File: config.mk
export PLATFORM = ihp-sg13g2
export DESIGN_NAME = rx_cmd_ctrl
export DESIGN_NICKNAME = d
export VERILOG_FILES = /design/src/rtl/rx_cmd_ctrl.sv
export SDC_FILE = /design/constraint.sdc
export NUM_CORES = 1
export LEC_CHECK = 0
export BUFFER_PORTS_ARGS = -buffer_cell sg13g2_buf_4
export CAP_MARGIN = 20
export CORE_MARGIN = 24
export CORE_UTILIZATION = 40
export CTS_CLUSTER_SIZE = 4
export DETAILED_ROUTE_END_ITERATION = 6
export HOLD_SLACK_MARGIN = 0.15
export PLACE_DENSITY_LB_ADDON = 0.25
export SYNTH_ARGS = -nofsm -noshare
export SYNTH_HDL_FRONTEND = slang
export SYNTH_SLANG_ARGS = --single-unit
File: constraint.sdc
create_clock -name CLK -period 1.2 [get_ports CLK]
set_input_delay 0.12 -clock CLK [delete_from_list [all_inputs] [get_ports CLK]]
set_output_delay 0.12 -clock CLK [all_outputs]
set_load 0.05 [all_outputs]
File: src/rtl/rx_cmd_ctrl.sv
// Byte-stream command controller: decodes RX command bytes into register-file
// writes/reads and ALU operations, and returns read data or ALU results to the TX FIFO.
module rx_cmd_ctrl #(
  parameter int unsigned DATA_WIDTH = 8,
  parameter int unsigned ADDR_WIDTH = 4
) (
  input  logic                    CLK,
  input  logic                    RST,
  input  logic [DATA_WIDTH-1:0]   rx_p_data,
  input  logic                    rx_d_vld,
  input  logic [DATA_WIDTH-1:0]   rf_rd_data,
  input  logic                    rf_rd_data_vld,
  input  logic [2*DATA_WIDTH-1:0] alu_out,
  input  logic                    alu_out_vld,
  input  logic                    fifo_full,
  output logic                    rf_wr_en,
  output logic                    rf_rd_en,
  output logic [ADDR_WIDTH-1:0]   rf_addr,
  output logic [DATA_WIDTH-1:0]   rf_wr_data,
  output logic                    alu_en,
  output logic [3:0]              alu_fun,
  output logic                    clk_gate_en,
  output logic                    tx_wr_en,
  output logic [DATA_WIDTH-1:0]   tx_wr_data
);

  localparam int unsigned RES_WIDTH = 2 * DATA_WIDTH;

  localparam logic [DATA_WIDTH-1:0] CMD_WR  = DATA_WIDTH'(8'hAA);
  localparam logic [DATA_WIDTH-1:0] CMD_RD  = DATA_WIDTH'(8'hBB);
  localparam logic [DATA_WIDTH-1:0] CMD_OP  = DATA_WIDTH'(8'hCC);
  localparam logic [DATA_WIDTH-1:0] CMD_FUN = DATA_WIDTH'(8'hDD);

  typedef enum logic [3:0] {
    IDLE,
    WR_ADDR,
    WR_DATA,
    RD_ADDR,
    RD_WAIT,
    OP_A,
    OP_B,
    ALU_FUN,
    ALU_WAIT,
    TX_LSB,
    TX_MSB
  } state_t;

  state_t                 state;
  logic [ADDR_WIDTH-1:0]  addr_q;
  logic [DATA_WIDTH-1:0]  rd_data_q;
  logic                   rd_have;
  logic [RES_WIDTH-1:0]   alu_q;

  // Command sequencer; strobes default low each cycle so every strobe is a single-cycle pulse
  always_ff @(posedge CLK or negedge RST) begin
    if (!RST) begin
      state       <= IDLE;
      addr_q      <= '0;
      rd_data_q   <= '0;
      rd_have     <= 1'b0;
      alu_q       <= '0;
      rf_wr_en    <= 1'b0;
      rf_rd_en    <= 1'b0;
      rf_addr     <= '0;
      rf_wr_data  <= '0;
      alu_en      <= 1'b0;
      alu_fun     <= '0;
      clk_gate_en <= 1'b0;
      tx_wr_en    <= 1'b0;
      tx_wr_data  <= '0;
    end else begin
      rf_wr_en <= 1'b0;
      rf_rd_en <= 1'b0;
      alu_en   <= 1'b0;
      tx_wr_en <= 1'b0;

      case (state)
        IDLE: begin
          if (rx_d_vld) begin
            case (rx_p_data)
              CMD_WR:  state <= WR_ADDR;
              CMD_RD:  state <= RD_ADDR;
              CMD_OP:  state <= OP_A;
              CMD_FUN: begin
                state       <= ALU_FUN;
                clk_gate_en <= 1'b1;
              end
              default: state <= IDLE;
            endcase
          end
        end

        WR_ADDR: begin
          if (rx_d_vld) begin
            addr_q <= ADDR_WIDTH'(rx_p_data);
            state  <= WR_DATA;
          end
        end

        WR_DATA: begin
          if (rx_d_vld) begin
            rf_wr_en   <= 1'b1;
            rf_addr    <= addr_q;
            rf_wr_data <= rx_p_data;
            state      <= IDLE;
          end
        end

        RD_ADDR: begin
          if (rx_d_vld) begin
            rf_rd_en <= 1'b1;
            rf_addr  <= ADDR_WIDTH'(rx_p_data);
            state    <= RD_WAIT;
          end
        end

        // Fresh read data bypasses the capture register so an unblocked FIFO sees it next cycle
        RD_WAIT: begin
          if (rf_rd_data_vld || rd_have) begin
            if (rf_rd_data_vld) begin
              rd_data_q <= rf_rd_data;
            end
            if (!fifo_full) begin
              tx_wr_en   <= 1'b1;
              tx_wr_data <= rf_rd_data_vld ? rf_rd_data : rd_data_q;
              rd_have    <= 1'b0;
              state      <= IDLE;
            end else begin
              rd_have <= 1'b1;
            end
          end
        end

        OP_A: begin
          if (rx_d_vld) begin
            rf_wr_en   <= 1'b1;
            rf_addr    <= '0;
            rf_wr_data <= rx_p_data;
            state      <= OP_B;
          end
        end

        OP_B: begin
          if (rx_d_vld) begin
            rf_wr_en    <= 1'b1;
            rf_addr     <= ADDR_WIDTH'(1);
            rf_wr_data  <= rx_p_data;
            clk_gate_en <= 1'b1;
            state       <= ALU_FUN;
          end
        end

        ALU_FUN: begin
          if (rx_d_vld) begin
            alu_en  <= 1'b1;
            alu_fun <= 4'(rx_p_data);
            state   <= ALU_WAIT;
          end
        end

        ALU_WAIT: begin
          if (alu_out_vld) begin
            alu_q       <= alu_out;
            clk_gate_en <= 1'b0;
            state       <= TX_LSB;
          end
        end

        TX_LSB: begin
          if (!fifo_full) begin
            tx_wr_en   <= 1'b1;
            tx_wr_data <= alu_q[DATA_WIDTH-1:0];
            state      <= TX_MSB;
          end
        end

        // Skip the cycle carrying the low-byte write so the FIFO can update fifo_full first
        TX_MSB: begin
          if (!fifo_full && !tx_wr_en) begin
            tx_wr_en   <= 1'b1;
            tx_wr_data <= alu_q[RES_WIDTH-1:DATA_WIDTH];
            state      <= IDLE;
          end
        end

        default: state <= IDLE;
      endcase
    end
  end

endmodule

After elaboration in Yosys (flattened, before gate mapping)
Cells that the tools add are included.
{ "totals": {"reg_bits": 62, "inputBits": 38, "out_inout_bits": 29, "word_cells": 97} }
{ "op_classes": {"n_eq_ne": 27, "n_mux": 38, "reduce_logical": 18} }
{ "ops": {"columns": ["op", "count"], "rows": [
  ["4-bit 2-to-1 mux", 15],
  ["4-bit one-hot mux with 11 select lines", 1],
  ["8-bit 2-to-1 mux", 5],
  ["8-bit equality test, second input constant", 4],
  ["2-bit != test, second input constant", 13],
  ["8-bit one-hot mux with 3 select lines", 1],
  ["4-bit by 3-bit equality test with 1-bit output, second input constant", 4],
  ["4-bit one-hot mux with 4 select lines", 1],
  ["5-bit AND reduction", 3],
  ["4-bit equality test, second input constant", 3],
  ["1-bit 2-to-1 mux", 12],
  ["3-bit one-hot mux with 4 select lines", 1],
  ["12-bit AND reduction", 1],
  ["2-bit AND reduction", 5],
  ["4-bit by 2-bit equality test with 1-bit output, second input constant", 2],
  ["1-bit one-hot mux with 3 select lines", 2],
  ["3-bit nonzero test", 2],
  ["4-bit by 1-bit equality test with 1-bit output, second input constant", 1],
  ["4-bit logical NOT", 1],
  ["4-bit nonzero test", 1],
  ["3-bit OR reduction", 1],
  ["1-bit logical NOT", 2],
  ["1-bit logical AND", 1],
  ["1-bit logical OR", 1]
]} }

Logic depth before layout (Yosys ltp)
Gate-level depths: netlist (run 1).
{ "depth": {"depth_word": 4, "mapped_depth": 8} }

Least setup slack after synthesis (run 1)
Ideal clock, no wire load.
{ "synth_timing": {"kind": "register to register", "start": "reg state[2]", "end": "reg tx_wr_data[0]", "arrival_time_ps": 1035, "t_required_ps": 1077, "slack_ps": 42, "path_stages_with_launch": 9, "n_path_buf": 2, "path_cell_list": "dfrbpq_1 > nor2b_2 > and2_2 > nor2b_2 > buf_8 > o21ai_1 > a21oi_2 > buf_8 > mux2_1"} }
{ "synth_via": {"elab_chain_len": 3, "elab_cells_between_ends": 10, "classes_between": "7 x eq/ne; 1 x mux; 2 x reduce/logical"} }
{ "synth_rtl": {"columns": ["element", "line", "rtl"], "rows": [
  ["from (decl)", "48", "state_t state;"],
  ["from (signal assigned)", "57", "state <= IDLE;"],
  ["from (signal assigned)", "81", "CMD_WR: state <= WR_ADDR;"],
  ["from (signal assigned)", "82", "CMD_RD: state <= RD_ADDR;"],
  ["4-bit equality test / 4-bit by 3-bit equality test with 1-bit output (equally long branches)", "77", "case (state)"],
  ["2-bit != test (no line) / 3-bit nonzero test (equally long branches)", null, null],
  ["5-bit AND reduction (no line)", null, null],
  ["to (signal assigned)", "125", "tx_wr_data <= rf_rd_data_vld ? rf_rd_data : rd_data_q;"],
  ["to (signal assigned)", "172", "tx_wr_data <= alu_q[DATA_WIDTH-1:0];"],
  ["to (signal assigned)", "181", "tx_wr_data <= alu_q[RES_WIDTH-1:DATA_WIDTH];"],
  ["to (decl)", "24", "output logic [DATA_WIDTH-1:0] tx_wr_data"]
]} }
Parallel ways exist; a longest one is shown, timed or not.
A chain may end at the register's enable or synchronous reset.

Worst setup path after layout (run 1)
{ "layout_timing": {"start": "reg state[2]", "end": "reg state[2]"} }
{ "layout_via": {"elab_chain_len": 3, "elab_cells_between_ends": 25, "classes_between": "22 x eq/ne; 1 x mux; 2 x reduce/logical"} }
{ "layout_rtl": {"columns": ["element", "line"], "rows": [
  ["4-bit by 3-bit equality test with 1-bit output, or another cell as far along", "77"],
  ["2-bit != test (no line)", null],
  ["12-bit AND reduction (no line)", null]
]} }
Parallel ways exist; a longest one is shown, timed or not.

==> impl_metrics.tcl, run 1 <==
set metrics [dict create \
    die_x_um 166 \
    via_per_inst 5.84 \
    reg2reg_slack_ns 0.07 \
    hold_viol 0 \
    yosys-top-cells-count "dfrbpq_1, mux2_1, o21ai_1" \
    root_buffer "buf_4" \
    ys_seq_elements 62 \
    yosysMostFrequentCell "dfrbpq_1" \
    insertedDiodeCount 0 \
    cts_buffers 17 \
    synth_top_area_share_pct 54.4 \
    crit_path_start_kind "flop" \
    setup_viol 0 \
    holdWs_ns 0.167 \
    use_metal3_pct 10.5 \
    rsz0062_at_grt "yes" \
    portBuffers 66 \
    cap_violations 0 \
    crit_path_cell_trace "buf_2 > buf_1 > xor2_1 > a22oi_1 > or2_1 > o21ai_1 > mux2_1" \
    p_total_mw 7.87 \
    yosys.cell_types.count 29 \
    netlist_area_um2 5590 \
    fmax_mhz 884 \
    place_area_um2 6790 \
    slew_headroom_pct 90.8 \
    finalClockSkew_ns 0.00504 \
    crit_path_max_incr_delay_ns 0.21 \
    drcViolationCount 0 \
    path_buf_inv 2 \
    grtUsagemetal4_pct 0 \
    nets 468 \
    peakVddDrop_v 0.0109 \
    yosys.area.top_type "dfrbpq_1" \
    synthFlopType "dfrbpq_1" \
    worstMarginPinSlew_ns 0.230 \
    drt_iter0_markers 98 \
    clk_pin_slew_ns 0.03 \
    routed_wl_um 11700 \
    place_congestion 0.502 \
    cts_tree "done" \
    core_um2 13400 \
    fin_crit_sh_pct 94.3 \
    ant_nets 0 \
    hold_path.class "input port to flop" \
    violations "max-fanout violations" \
    grt_pass1_vias 2854 \
    fillerInstances 694 \
    synth_seq_area_share_pct 54.4 \
    drtPass1Iterations 4 \
    grt-ovfl-total 0 \
    cp_top_family "buffers and inverters" \
    dieHeight_um 166 \
    min_period_ns 1.13 \
    wl_per_cell_um 27.1 \
    syn_avg_cell_area_um2 20.0 \
    drv_fanout 1 \
    syn_nets 318 \
    clockBufferDepth 2 \
    grt_max_degree 17 \
    critical_path_peak_fanout 8 \
    yosys_warnings 1 \
    clk_latency_ns 0.33 \
    vias 2511 \
    grt_usage_pct 5.90 \
    p_leak_nw 416 \
    fin_area_um2 7790 \
    rows 30 \
    crit_path_end_kind "flop" \
    drive_gt1_share_pct 25.8 \
    required_ns 1.41 \
    grt-busiest-layer "Metal2" \
    arrival_ns 1.34 \
    cpMaxStageDelayCell "dfrbpq_1" \
    dp_hpwl_um 9080 \
    path_class "flop to flop" \
    grt_pass1_wl_um 18400 \
    taps 0 \
    synth_area_leaders "dfrbpq_1, mux2_1, o21ai_1, nand3_1, a22oi_1" \
    dieArea_um2 27600 \
    syn_to_final_growth_pct 39.5 \
    metal2_usage_pct 13.4 \
    final-max-slew-violation-count 0 \
    outcome "complete, but fails checks" \
    power_density_nw_per_um2 1010 \
    start_util_pct 41.7 \
    netlist_instances 280 \
    pin_count 67 \
    antenna_found_initial 0 \
    htreeDepth 4 \
    clock-sinks 62 \
]
==> cells in the final DEF (no fill, tap or decap) <==
| cell | netlist | layout |
|---|---|---|
| buf_4 | 0 | 71 |
| dfrbpq_1 | 62 | 61 |
| mux2_1 | 59 | 59 |
| dlygate4sd3_1 | 0 | 33 |
| buf_1 | 9 | 32 |
| o21ai_1 | 24 | 24 |
| nand3_1 | 21 | 21 |
| buf_8 | 2 | 20 |
| a22oi_1 | 14 | 14 |
| nand2_1 | 13 | 13 |
| nand2b_1 | 12 | 12 |
| nor2b_1 | 12 | 11 |
| nor2_1 | 11 | 11 |
| buf_2 | 8 | 11 |
| inv_1 | 6 | 8 |
| a21oi_1 | 5 | 5 |
| a21o_1 | 4 | 4 |
| nor2b_2 | 2 | 3 |
| nor3_1 | 2 | 2 |
| and2_1 | 2 | 2 |
| nor2_2 | 2 | 2 |
| nor3_2 | 1 | 1 |
| and2_2 | 1 | 1 |
| a21oi_2 | 1 | 1 |
| xor2_1 | 1 | 1 |
| or2_1 | 1 | 1 |
| xnor2_1 | 1 | 1 |
| nor4_1 | 1 | 1 |
| and4_1 | 1 | 1 |
| nand4_1 | 1 | 1 |
| and3_1 | 1 | 1 |
| dfrbpq_2 | 0 | 1 |
==> sequential cells by signal (all words and copies together) (netlist names) <==
name,count
alu_fun,4
clk_gate_en,1
rf_addr,4
rd_have,1
state,4
tx_wr_data,8
alu_q,16
rf_wr_data,8
rf_wr_en,1
tx_wr_en,1
alu_en,1
addr_q,4
rf_rd_en,1
rd_data_q,8
==> report_power, final <==
part           switching (mW)  total [mW]  internal (mW)
combinational            1.09        2.15           1.05
sequential              0.288        4.14           3.86
clock                   0.574        1.58           1.01
total                    1.95        7.87           5.92
==> worst reg2reg max path: cells and delay by family (launching register included) <==
family                    cells  stage delay [ns]
buffers and inverters         2             0.26
DFF                           1             0.21
and+or+nand+nor               1             0.16
AOI/OAI and AO/OA             2             0.15
muxes                         1             0.13
xor gates and xnor gates      1             0.11
==> per-layer routing <==
metal / vias up / part of all wire [%] / routed length [um]
Metal3: 24 / 48 / 5650
Metal5: - / 0 / 0
Metal1: 1342 / - / -
Metal4: 0 / 1.1 / 130
Metal2: 1145 / 50 / 5880
==> final timing paths <==
check / from / end / cells after the start
worst max-delay path: state[2] / state[2] / 7
worst min-delay path: rf_rd_data[0] / rd_data_q[0] / 3
worst max register to register: state[2] / state[2] / 7
worst min register to register: rf_addr[2] / rf_addr[2] / 2
max in group asynchronous: RST / alu_fun[1] / 4
min in group asynchronous: RST / rf_addr[0] / 2
==> repair_timing <==
action,4_1_cts,5_1_grt
endpoints found under the setup margin,1,35
resized for setup,1,7
hold buffers,31,2
hold endpoints to repair,48,2
pin swaps,0,1
setup buffers,1,1
==> cell families after synthesis <==
kind of cell,Yosys count,synth area share [%]
AND/OR/NAND/NOR,84,13.4
XOR/XNOR,2,0.520
AO/OA/AOI/OAI,48,8.60
buffers and inverters,25,3.90
multiplexers,59,19.2
flip-flops,62,54.4
==> through the flow <==
stage / TNS, ns / worst slack, ns / instances / utilization, %
detailed placement: -0.0215 / -0.0215 / 376 / 50.7
finish: 0 / 0.0690 / 430 / 58.2
global route: -0.0140 / -0.00657 / 430 / 58.2
CTS: 0 / 0.0224 / 427 / 57.6
floorplan: 0 / 0.0417 / 280 / -
global placement: 0 / 0.0610 / 376 / 50.7
==> area by class of cell <==
| cell class | count | area (um^2) | area share (%) |
|---|---|---|---|
| Clock buffer | 17 | 392 | 5.03 |
| Timing Repair Buffer | 150 | 1980 | 25.4 |
| Clock inverter | 2 | 10.9 | 0.140 |
| Inverter | 6 | 32.7 | 0.419 |
| Sequential cell | 62 | 3040 | 39.0 |
| Multi-Input combinational cell | 193 | 2340 | 30.0 |
Note: power is estimated with default switching activity, not from simulation.
==> run 2, diff against run 1 <==
--- a/config.mk
+++ b/config.mk
@@ -7,8 +7,9 @@
 export LEC_CHECK = 0
 export BUFFER_PORTS_ARGS = -buffer_cell sg13g2_buf_4
 export CAP_MARGIN = 20
+export CORE_ASPECT_RATIO = 1.2
 export CORE_MARGIN = 24
-export CORE_UTILIZATION = 40
+export CORE_UTILIZATION = 25
 export CTS_CLUSTER_SIZE = 4
 export DETAILED_ROUTE_END_ITERATION = 6
 export HOLD_SLACK_MARGIN = 0.15
==> impl_metrics.tcl, run 2 (synthesis gave the netlist of run 1 again) <==
set metrics [dict create \
    violations "max-fanout violations" \
    layout.cells.non_filler 428 \
    crit_path_start_kind "flop" \
    via_per_inst 5.67 \
    route.metal4.wl_um 118 \
    die_x_um 184 \
    finalSetupTns_ns 0 \
    wl_metal3_um 5500 \
    min_period_ns 1.14 \
    clock-sinks 62 \
    rr_worst_depth 7 \
    dieHeight_um 212 \
    p_total_mw 8.99 \
    drive_gt1_share_pct 26.9 \
    finalClockSkew_ns 0.0192 \
    reg2reg_slack_ns 0.06 \
    nets 466 \
    drt_iter0_markers 96 \
    grt_pass1_wl_um 19600 \
    start_util_pct 25.8 \
    clk_pin_slew_ns 0.03 \
    fin_util_pct 37.3 \
    required_ns 1.38 \
    fin_crit_sh_pct 95.2 \
    grt_pass1_vias 2704 \
    arrival_ns 1.32 \
    path_class "flop to flop" \
    final-max-slew-violation-count 0 \
    core_um2 21600 \
    clockBufferDepth 2 \
    routed_wl_um 12600 \
    power_density_nw_per_um2 1110 \
    min_from "rf_rd_data[7]" \
    max_flop_register "alu_q" \
    setup_viol 0 \
    crit_path_end_kind "flop" \
    drtPass1Iterations 4 \
    taps 0 \
    dp_hpwl_um 10000 \
    ant_nets 0 \
    hold_viol 0 \
    layout_setup_ws_ns 0.0574 \
    hold_path.class "input port to flop" \
    grt_max_degree 17 \
    final_common_cell "buf_4" \
    cap_violations 0 \
    rsz0062_at_grt "yes" \
    wl_per_cell_um 29.4 \
    hold_depth 3 \
    hold_end "rd_data_q[7]" \
    place_congestion 0.532 \
    peakVddDrop_v 0.00656 \
    fmax_mhz 875 \
    pre_cts_ws_ns 0.0178 \
    outcome "complete, but fails checks" \
    final_cell_mix "buf_4, dfrbpq_1, mux2_1, buf_1, dlygate4sd3_1" \
    wl_metal2_um 6970 \
    vias 2428 \
    dieArea_um2 39100 \
    drcViolationCount 0 \
    cts_tree "done" \
    root_buffer "buf_8" \
    slew_headroom_pct 89.6 \
    critical_path_peak_fanout 6 \
    grt_usage_pct 4.57 \
    reg2reg_to "state[2]" \
    grt-ovfl-total 0 \
    dp_cells 376 \
    worstReg2RegStart "state[0]" \
    antenna_found_initial 0 \
    largest_register_ffs 16 \
    insertedDiodeCount 0 \
    worstMarginPinSlew_ns 0.261 \
    p_leak_nw 919 \
    portBuffers 66 \
    clk_latency_ns 0.30 \
    place_area_um2 6760 \
    drv_fanout 1 \
    pin_count 67 \
    cts_buffers 17 \
    rows 42 \
    syn_to_final_growth_pct 44.5 \
    fin_area_um2 8070 \
    htreeDepth 4 \
    holdWs_ns 0.190 \
]
run 2: layout make-up:
class                           instances  area, um^2
Inverter                                6        32.7
Fill cell                            1342       13600
Sequential cell                        62        3040
Clock buffer                           17         749
Timing Repair Buffer                  148        1890
Multi-Input combinational cell        193        2340
Clock inverter                          2        10.9
run 2: where the power goes:
| part | internal (mW) | switching (mW) |
|---|---|---|
| registers | 3.86 | 0.273 |
| clock network | 2.00 | 0.751 |
| logic | 1.02 | 1.09 |
run 2: layer usage:
metal | vias up | GRT usage (%) | share of wire [%]
Metal1 | 1332 | - | -
Metal2 | 1067 | 11.4 | 55
Metal3 | 29 | 7.27 | 44
Metal4 | 0 | 0 | 0.94
Metal5 | - | 0 | 0
run 2: worst max-delay path by stage:
stage,start,end,slack (ns)
3_5_place_dp,state[0],tx_wr_data[7],0.02
6_report,state[0],state[2],0.06
3_3_place_gp,state[0],rf_wr_data[4],0.04
4_1_cts,state[0],tx_wr_data[7],0.02
5_1_grt,state[2],tx_wr_data[0],-0.006
2_1_floorplan,state[2],tx_wr_data[0],0.04
run 2: repair_timing:
action,CTS,global route
resized for setup,0,13
hold endpoints to repair,42,0
hold buffers,29,0
setup buffers,0,4
setup endpoints to repair,0,40
run 2: worst max-delay path, cell delays in order, from the launching register on:
cell      delay [ns]
dfrbpq_1        0.21
buf_2           0.13
buf_1           0.15
xor2_1          0.13
a22oi_1         0.06
or2_1           0.17
o21ai_1         0.07
mux2_1          0.13
